File: src/rtl/fifo_uart_pkg.sv
// Shared types and constants for the FIFO-fed serial transmitter.
package fifo_uart_pkg;

    typedef enum logic [2:0] {
        IDLE,
        FETCH,
        LOAD,
        START,
        DATA,
        PARITY,
        STOP
    } tx_state_t;

    localparam int   DATA_BITS   = 8;
    localparam logic IDLE_LEVEL  = 1'b1;
    localparam logic START_LEVEL = 1'b0;

endpackage

File: src/rtl/fifo_uart_tx_bit_timer.sv
// Bit-period timer: counts 0..CLKS_PER_BIT-1 and flags the last cycle of each bit.
module tx_bit_timer #(
    parameter int CLKS_PER_BIT = 16
) (
    input  logic clk,
    input  logic rst,
    input  logic clear,
    output logic bit_end
);

    localparam int            W    = (CLKS_PER_BIT > 1) ? $clog2(CLKS_PER_BIT) : 1;
    localparam logic [W-1:0]  LAST = W'(CLKS_PER_BIT - 1);

    logic [W-1:0] cnt_q, cnt_d;

    assign bit_end = (cnt_q == LAST);

    always_comb begin
        cnt_d = bit_end ? '0 : cnt_q + 1'b1;
        if (clear) begin
            cnt_d = '0;
        end
    end

    always_ff @(posedge clk) begin
        if (rst) begin
            cnt_q <= '0;
        end else begin
            cnt_q <= cnt_d;
        end
    end

endmodule

File: src/rtl/fifo_uart_tx.sv
// Drains a byte FIFO onto an asynchronous serial line: start, 8 data bits LSB-first,
// optional parity, 1 or 2 stop bits.
module fifo_uart_tx
    import fifo_uart_pkg::*;
#(
    parameter int CLKS_PER_BIT = 16,
    parameter int PARITY_EN    = 0,
    parameter int PARITY_ODD   = 0,
    parameter int STOP_BITS    = 1
) (
    input  logic        clk,
    input  logic        rst,
    input  logic        tx_en,
    input  logic        fifo_empty,
    input  logic [7:0]  fifo_rdata,
    output logic        fifo_rd_en,
    output logic        tx,
    output logic        busy,
    output logic        byte_done,
    output logic [15:0] tx_count
);

    tx_state_t            state_q, state_d;
    logic [DATA_BITS-1:0] shift_q, shift_d;
    logic                 parity_q, parity_d;
    logic [2:0]           bit_idx_q, bit_idx_d;
    logic [15:0]          count_q, count_d;
    logic                 bit_end;
    logic                 timer_clear;
    logic                 last_stop;

    // Timer is held at zero outside the serial bit periods so START always gets a full bit.
    assign timer_clear = (state_q == IDLE) || (state_q == FETCH) || (state_q == LOAD);

    tx_bit_timer #(
        .CLKS_PER_BIT(CLKS_PER_BIT)
    ) u_timer (
        .clk    (clk),
        .rst    (rst),
        .clear  (timer_clear),
        .bit_end(bit_end)
    );

    // The bit counter doubles as the stop-bit counter once data bits are done.
    assign last_stop = (state_q == STOP) && bit_end && (bit_idx_q == 3'(STOP_BITS - 1));

    always_comb begin
        state_d   = state_q;
        shift_d   = shift_q;
        parity_d  = parity_q;
        bit_idx_d = bit_idx_q;
        count_d   = count_q;
        case (state_q)
            IDLE: begin
                if (tx_en && !fifo_empty) begin
                    state_d = FETCH;
                end
            end
            FETCH: state_d = LOAD;
            LOAD: begin
                shift_d  = fifo_rdata;
                parity_d = (^fifo_rdata) ^ (PARITY_ODD != 0);
                state_d  = START;
            end
            START: begin
                if (bit_end) begin
                    state_d = DATA;
                end
            end
            DATA: begin
                if (bit_end) begin
                    shift_d   = shift_q >> 1;
                    bit_idx_d = bit_idx_q + 3'd1;
                    if (bit_idx_q == 3'(DATA_BITS - 1)) begin
                        state_d = (PARITY_EN != 0) ? PARITY : STOP;
                    end
                end
            end
            PARITY: begin
                if (bit_end) begin
                    state_d = STOP;
                end
            end
            STOP: begin
                if (last_stop) begin
                    state_d   = IDLE;
                    bit_idx_d = '0;
                    count_d   = count_q + 16'd1;
                end else if (bit_end) begin
                    bit_idx_d = bit_idx_q + 3'd1;
                end
            end
            default: state_d = IDLE;
        endcase
    end

    always_ff @(posedge clk) begin
        if (rst) begin
            state_q   <= IDLE;
            shift_q   <= '0;
            parity_q  <= 1'b0;
            bit_idx_q <= '0;
            count_q   <= '0;
        end else begin
            state_q   <= state_d;
            shift_q   <= shift_d;
            parity_q  <= parity_d;
            bit_idx_q <= bit_idx_d;
            count_q   <= count_d;
        end
    end

    always_comb begin
        tx = IDLE_LEVEL;
        case (state_q)
            START:   tx = START_LEVEL;
            DATA:    tx = shift_q[0];
            PARITY:  tx = parity_q;
            default: tx = IDLE_LEVEL;
        endcase
    end

    assign fifo_rd_en = (state_q == FETCH);
    assign busy       = (state_q != IDLE);
    assign byte_done  = last_stop;
    assign tx_count   = count_q;

endmodule

File: config.mk
export PLATFORM = asap7
export DESIGN_NAME = fifo_uart_tx
export DESIGN_NICKNAME = d
export VERILOG_FILES = /design/src/rtl/fifo_uart_pkg.sv /design/src/rtl/fifo_uart_tx_bit_timer.sv /design/src/rtl/fifo_uart_tx.sv
export SDC_FILE = /design/constraint.sdc
export NUM_CORES = 1
export LEC_CHECK = 0
export ABC_CLOCK_PERIOD_IN_PS = 730
export BUFFER_PORTS_ARGS = -buffer_cell BUFx2_ASAP7_75t_R
export CAP_MARGIN = 20
export CORE_UTILIZATION = 50
export CORNER = BC
export DETAILED_ROUTE_END_ITERATION = 12
export PLACE_DENSITY_LB_ADDON = 0.12
export SETUP_SLACK_MARGIN = 20.0
export SLEW_MARGIN = 20
export SYNTH_ARGS = -nofsm -noshare
export SYNTH_HDL_FRONTEND = slang
export SYNTH_HIERARCHICAL = 1
export SYNTH_MINIMUM_KEEP_SIZE = 0
export SYNTH_SLANG_ARGS = --single-unit
File: constraint.sdc
# times in ps, capacitances in fF
create_clock -name clk -period 730 [get_ports clk]
set_input_delay 0 -clock clk [delete_from_list [all_inputs] [get_ports clk]]
set_output_delay 0 -clock clk [all_outputs]
set_load 5 [all_outputs]
==> results by group, run 1 <==
Cells and area
  • Util after Layout: 58.67%
  • Non-filler instance count after layout: 332
  • Antenna cells: 0
  • # nets final: 287
  • Ratio of cells with drive above 1 in the final layout: 36.59%
  • Layout Area Growth over Synthesis: 13.48%

Logic synthesis
  • Cell taking the most area after synthesis: DFFHQNx1
  • Cell Area, Synth: between 30 and 40 um^2
  • Cell variety after synth: 37
  • Synth Register Bits: 35
  • Syn_nets: 254
  • Post-synthesis xor/xnor area fraction: 6.908%
  • Syn Area/Cell: 0.1247 um^2
  • Post-synthesis compound-gate area fraction: 19.23%
  • Warnings from Yosys: 33
  • Mapped Cells: 242
  • Fraction of the mapped netlist area in simple logic gates: 29.37%
  • Yosys top cell area share: about a third
  • Largest family of logic cells by synthesized area: simple AND/OR/NAND/NOR gates
  • Area share of fa/ha/maj cells after synthesis: 0%
  • Synth top area cells: DFFHQNx1, XNOR2x2, INVx1
  • Sequential share of the synthesized area: between 30% and 40%

Setup path
  • WS Path Type: reg2reg
  • Reg-to-reg startpoint: u_timer/cnt_q[0]
  • CP Data Required Time: 762 ps
  • CP startpoint: u_timer/cnt_q[0]
  • Worst Path Max Fanout: 11
  • CP Data Arrival Time: 283 ps
  • Startpoint types: register
  • CP Capture Type: register

Die
  • Die height: between 9 and 10 um
  • Std-Cell Rows: 28
  • Ports: 32
  • Initial Util: 51.70%
  • Core area: 58.38 um^2
  • Die Footprint: approximately 95 um^2
  • Die X: 9.769 um

Outcome
  • Status: completed

Clocking
  • Clk sink count: 35
  • Clock-pin slew on the worst setup and hold paths: between 20 and 25 ps
  • CTS buffer count: 5
  • CTS tree: done
  • Postcts setup bufs: 0
  • Longest Clk Path Bufs: 2
  • Root buffer cell: BUFx2
  • H-Tree Depth: 2
  • Clock Latency Late Sink: 38 ps

Drt
  • 1st-pass router iterations: 2
  • Top Metal Used: M5
  • DRC: 0
  • DR vias/cell: about 6.7
  • DR WL M4: 46 um
  • ANT nets after route: 0
  • Via Count: 2227
  • Drt initial violations: 44
  • Final WL: ~540 um
  • DRT M2 WL: 227 um
  • M3 WL: 243 um
  • Per-cell routed wire length: ~1.6 um

Power and ir drop
  • PD cells: 4552 nW/um^2
  • P_leak: about 21 nW
  • Total power: 155.9 uW
  • Worst vdd ir: around 0.94 mV

Timing
  • Fmax: 3972 MHz
  • Final Skew: about 3.6 ps
  • RSZ-0062 raised after global routing: no
  • Max Slew Vio Count: 0
  • Setup violators final: 0
  • Final cycle utilization of the critical path: 34.49%
  • Setup TNS Final: 0 ps
  • Min Tclk post-route: between 200 and 300 ps
  • Hold Violations, Final: 0
  • Worst-Margin Slew: ~120 ps
  • Normalized max-slew margin: between 60% and 70%

Job
  • Max-Cap Viols: 0

Worst hold path
  • Worst min path class: in2reg
  • Hold_sp: fifo_empty

Global route
  • All-Layer GR Usage: 7.070%
  • Vias in the first global route: 2036
  • First-pass GRT wire length: 896 um
  • GRT overflow: 0
  • Largest net degree at the start of global routing: 26

Placement
  • Placer Congestion: 0.5310
  • Number of port buffers: 31
  • DP HPWL: 371.8 um
  • Placed cell count: 312
## area by class of cell
class                      instances  area [um^2]
clock buffer                       7       0.7144
clock inverter                     1      0.07290
fill                             333        24.13
inverter                          39        1.735
multi-input combinational        151        16.75
sequential                        35        10.21
tap                               56        1.633
timing repair buffer              43        3.135
## worst paths after layout
kind,cells after the start,slack (ps),end
hold / removal,4,1,state_q[0]
setup / recovery,6,478,tx_count[9]
setup reg to reg,6,478,tx_count[9]
hold reg to reg,1,44,tx_count[5]
## power breakdown
group,switching (mW),internal [mW]
registers,0.00378,0.0761
clock network,0.0260,0.0225
logic,0.0125,0.0150
total,0.0422,0.114
## critical path: stages, from the launching register on
cell and delay [ps]:
DFFHQNx1 55, OR3x2 32, NOR2x1 26, AND4x2 37
AND5x2 45, AND5x1 34, AO21x2 13
## cells in the final DEF (no fill, tap or decap), drive strengths merged, types with 2 or more instances in the layout
| master | synthesis | final |
|---|---|---|
| OA21 | 4 | 4 |
| OR2 | 3 | 3 |
| XOR2 | 2 | 2 |
| XNOR2 | 11 | 11 |
| AO31 | 2 | 2 |
| OR5 | 9 | 9 |
| AND4 | 10 | 10 |
| OR4 | 3 | 3 |
| OR3 | 14 | 14 |
| NOR2 | 17 | 17 |
| DFFHQN | 35 | 35 |
| AOI211 | 4 | 4 |
| BUF | 17 | 50 |
| AO21 | 17 | 17 |
| NAND2 | 3 | 3 |
| AND5 | 6 | 6 |
| AOI21 | 3 | 3 |
| OA211 | 11 | 11 |
| AND3 | 15 | 15 |
| INV | 39 | 40 |
| OAI21 | 2 | 2 |
| AND2 | 8 | 8 |
## cells by family (layout without fill, tap and decap cells)
logic type | count (synthesis) | in the layout
flops | 35 | 35
xor+xnor | 13 | 13
compound gates | 48 | 48
buf+inv | 56 | 90
simple gates | 90 | 90
## cell usage after synthesis (all sizes together)
library cell / n
OA31: 1
AO221: 1
BUF: 17
AO31: 2
AOI21: 3
DFFHQN: 35
XOR2: 2
AOI211: 4
OR5: 9
OA211: 11
AND2: 8
AO22: 1
OR2: 3
XNOR2: 11
NOR2: 17
AND5: 6
OAI21: 2
AND4: 10
OR4: 3
NAND2: 3
AOI221: 1
INV: 39
OA21: 4
AOI22: 1
NOR3: 1
NAND3: 1
AO21: 17
OR3: 14
AND3: 15
## sequential cells by signal (all words and copies together), names as in the netlist
register and cells:
bit_idx_q 3, tx_count 16, state_q 3, parity_q 1, u_timer/cnt_q 4, shift_q 8
## layer usage
layer | vias to the layer above | global-route usage (%)
M1 | 909 | -
M2 | 1166 | 16.49
M3 | 130 | 13.17
M4 | 22 | 2.220
M5 | 0 | 2.751
M6 | 0 | 0
M7 | - | 0
## timing repair
action                    4_1_cts  5_1_grt
hold buffers                   12        0
gates resized for setup         0        0
hold endpoints to repair       17        0
## stage by stage
step / hold WS (ps) / worst slack (ps) / instance area (um^2)
after floorplan: 4.844 / 491.3 / 30.18
after global placement: 21.57 / 478.6 / 32.59
after detailed placement: 21.34 / 476.9 / 32.59
after CTS: 0.2944 / 478.7 / 34.25
after global routing: 0.05513 / 468.9 / 34.25
final: 1.228 / 478.2 / 34.25
(Power assumes the default switching activity.)
==> run 2, diff against run 1 <==
--- a/config.mk
+++ b/config.mk
@@ -5,7 +5,8 @@
 export SDC_FILE = /design/constraint.sdc
 export NUM_CORES = 1
 export LEC_CHECK = 0
-export ABC_CLOCK_PERIOD_IN_PS = 730
+export ABC_AREA = 1
+export ABC_CLOCK_PERIOD_IN_PS = 207
 export BUFFER_PORTS_ARGS = -buffer_cell BUFx2_ASAP7_75t_R
 export CAP_MARGIN = 20
 export CORE_UTILIZATION = 50
==> constraint.sdc (replaced) <==
# times in ps, capacitances in fF
create_clock -name clk -period 207 [get_ports clk]
set_input_delay 0 -clock clk [delete_from_list [all_inputs] [get_ports clk]]
set_output_delay 0 -clock clk [all_outputs]
set_load 5 [all_outputs]
==> run 2 against run 1 <==
Largest cell class unchanged. Cell count up 16%. Fmax up 34%. Clock skew down 0.36 ps. Critical path type unchanged. Hold slack better by 0.22 ps. Power rose to 6.0 times the previous value. Clock power rose to 4.4 times the previous value. Flip-flop and latch count unchanged.
==> results by group, run 2 <==
Cells and area
  • Most common cell after layout, fill and taps aside: BUFx2
  • Max FFs per register: 16 (unchanged)
  • Ratio of cells with drive above 1 in the final layout: 36.81% (+0.22 points)
  • Commonest non-fill, non-tap cells in the layout: BUFx2, INVx1, NOR2x1, DFFHQNx1
  • Layout Area Growth over Synthesis: 24.35%
  • Antenna cells: 0 (unchanged)
  • Layout fillers: 341 (+2.4%)
  • # nets final: 337 (+17%)

Timing
  • Hold Violations, Final: 0 (unchanged)
  • Fmax: 5308 MHz (+34%)
  • Worst-Margin Slew: 52.77 ps (-70.79 ps)
  • RSZ-0062 raised after global routing: yes
  • Final Skew: 3.208 ps (-0.3609 ps)
  • Max Slew Vio Count: 0 (unchanged)
  • Final worst slack: 18.62 ps (-459.6 ps)
  • Setup TNS Final: 0 ps (unchanged)
  • Setup violators final: 0 (unchanged)
  • Normalized max-slew margin: 83.51% (+22 points)
  • Min Tclk post-route: 188.4 ps (-63.37 ps)
  • Final cycle utilization of the critical path: 91.01% (+57 points)

Setup path
  • CP Data Arrival Time: 220 ps (-64 ps)
  • Critical path depth: 10 (+4)
  • CP most frequent cell: NOR2x2
  • CP startpoint: u_timer/cnt_q[3]
  • Critical path, cell by cell: INVx2 > NAND2x2 > NOR2x2 > NAND2x2 > NOR2x2 > NAND2x2 > NOR2x2 > NAND3x1 > OAI21x1 > NOR2x2
  • R2R Setup Slk: 19 ps (-460 ps)
  • Worst Path Max Fanout: 6 (-5)
  • CP Capture Type: register
  • Highest cell delay on the worst timing path: 42 ps (-13 ps)
  • CP Data Required Time: 238 ps (-523 ps)
  • Startpoint types: register
  • WS Path Type: reg2reg
  • Buf/Inv on CP: 1 (+1)
  • Worst R2R Path Depth: 10 (+4)
  • Largest delay share family, worst path: simple AND/OR/NAND/NOR gates
  • Reg-to-reg startpoint: u_timer/cnt_q[3]
  • CP max-delay cell: DFFHQNx1

Drt
  • DR vias/cell: 5.607 (-16%)
  • 1st-pass router iterations: 2 (unchanged)
  • ANT nets after route: 0 (unchanged)
  • DRC: 0 (unchanged)
  • Via Count: 2153 (-3.3%)
  • Per-cell routed wire length: 1.331 um (-18%)
  • Drt initial violations: 8 (-82%)
  • Final WL: 511 um (-4.7%)

Job
  • Max-Cap Viols: 0 (unchanged)

Die
  • Std-Cell Rows: 29 (+3.6%)
  • Die height: 9.960 um (+2.0%)
  • Ports: 32 (unchanged)
  • Die Footprint: 99.20 um^2 (+3.9%)
  • Die X: 9.960 um (+2.0%)
  • Initial Util: 51.32% (-0.38 points)
  • Core area: 61.73 um^2 (+5.7%)

Global route
  • All-Layer GR Usage: 6.798% (-0.27 points)
  • Largest net degree at the start of global routing: 18 (-31%)
  • GRT overflow: 0 (unchanged)
  • Vias in the first global route: 2174 (+6.8%)
  • First-pass GRT wire length: 892 um (-0.45%)

Placement
  • DP HPWL: 373.5 um (+0.46%)
  • Number of port buffers: 31 (unchanged)
  • Placer Congestion: 0.5429 (+2.2%)
  • Pre-CTS setup slack: 6.863 ps (-470.0 ps)

Logic synthesis
  • Synth cell count leaders: INVx1, DFFHQNx1, NOR2x1, NAND2x1, OAI21x1
  • Synth Register Bits: 35 (unchanged)
  • Cell taking the most area after synthesis: DFFHQNx1
  • Syn_nets: 268 (+5.5%)
  • Mapped Cells: 256 (+5.8%)
  • Cell variety after synth: 31 (-16%)
  • Synth Flop Type: DFFHQNx1
  • Synth async-reset ratio: 0% (unchanged)
  • Syn Area/Cell: 0.1238 um^2 (-0.77%)
  • Count leader, synth: INVx1
  • Synth top area cells: DFFHQNx1, OAI21x1, NOR2x1
  • Warnings from Yosys: 33 (unchanged)
  • Yosys top cell area share: 32.21% (-1.6 points)
  • Cell Area, Synth: 31.68 um^2 (+5.0%)
  • Sequential share of the synthesized area: 32.21% (-1.6 points)

Clocking
  • Clock Latency Late Sink: 39 ps (about the same)
  • CTS tree: done
  • Clock-pin slew on the worst setup and hold paths: 27 ps (+4 ps)
  • H-Tree Depth: 2 (unchanged)
  • Root buffer cell: BUFx2
  • Clk sink count: 35 (unchanged)
  • Longest Clk Path Bufs: 2 (unchanged)
  • CTS buffer count: 5 (unchanged)

Worst hold path
  • Hold path cells: 6 (+2)
  • Hold_sp: fifo_rdata[1]
  • Worst min path class: in2reg

Power and ir drop
  • Worst vdd ir: 6.530 mV (+590%)
  • P_leak: 25.17 nW (+21%)
  • PD cells: 23930 nW/um^2 (+430%)

Outcome
  • Status: completed
run 2: changes by cell type after synthesis, sizes merged, moves of 9 or more:
cell	delta
AND3	-9
AOI21	+17
BUF	-9
NAND2	+32
NOR2	+20
OR5	-9
OAI21	+27
OA211	-10
XNOR2	-9
OR3	-14
run 2: worst paths after layout:
| path | to |
|---|---|
| setup reg to reg | tx_count[14] |
| hold / removal | shift_q[1] |
| setup / recovery | tx_count[14] |
| hold reg to reg | shift_q[0] |
run 2: area by class of cell:
type	count	area, um^2	area share (%)
clock buffer	8	1.035	2.628
sequential	35	10.25	26.02
timing repair buffer	70	5.628	14.29
tap	58	1.691	4.293
inverter	45	2.245	5.699
multi-input combinational	168	18.55	47.08
run 2: cell families (layout without fill, tap and decap cells):
group / after synthesis / after routing / synth area share, %
compound gates: 65 / 65 / 23.47
buf+inv: 53 / 123 / 10.17
xor+xnor: 8 / 8 / 4.050
simple gates: 95 / 95 / 30.10
flops: 35 / 35 / 32.21
run 2: routing by layer:
metal / track usage, % / vias up / routed length (um)
M3: 13.87 / 63 / 245
M2: 14.74 / 1128 / 216
M1: - / 944 / -
M4: 2.629 / 18 / 32
M7: 0 / - / 0
M6: 0 / 0 / 0
M5: 1.714 / 0 / 16
run 2: what timing repair did:
action	4_1_cts	5_1_grt
setup buffers	11	4
pin swaps	11	8
hold buffers	14	0
endpoints found under the hold margin	18	0
endpoints found under the setup margin	21	22
resized for setup	7	4
gates cloned	0	0
run 2: worst reg2reg max path, delay by kind of cell, from the launching register on:
family,cells,stage delay [ps]
AND/OR/NAND/NOR,8,115
AO/OA/AOI/OAI,1,13
flip-flops,1,42
buffers and inverters,1,10
run 2: metrics by stage:
stage | hold WS, ps | cell area, um^2 | power (mW) | std cells | utilization, %
after floorplan | 2.776 | 31.81 | 0.6942 | 256 | -
after global placement | 18.92 | 35.68 | 0.7066 | 347 | 57.79
after detailed placement | 19.54 | 35.68 | 0.7072 | 347 | 57.79
after CTS | 0.5784 | 38.93 | 0.9387 | 380 | 63.06
after global routing | 1.434 | 39.40 | 0.9704 | 384 | 63.82
final | 1.447 | 39.40 | 0.9428 | 384 | 63.82
run 2: where the power goes:
part	leakage [nW]	internal (mW)	total (mW)	switching (mW)
clock	0.848	0.120	0.213	0.0932
sequential	5.89	0.320	0.363	0.0429
combinational	18.4	0.149	0.367	0.219
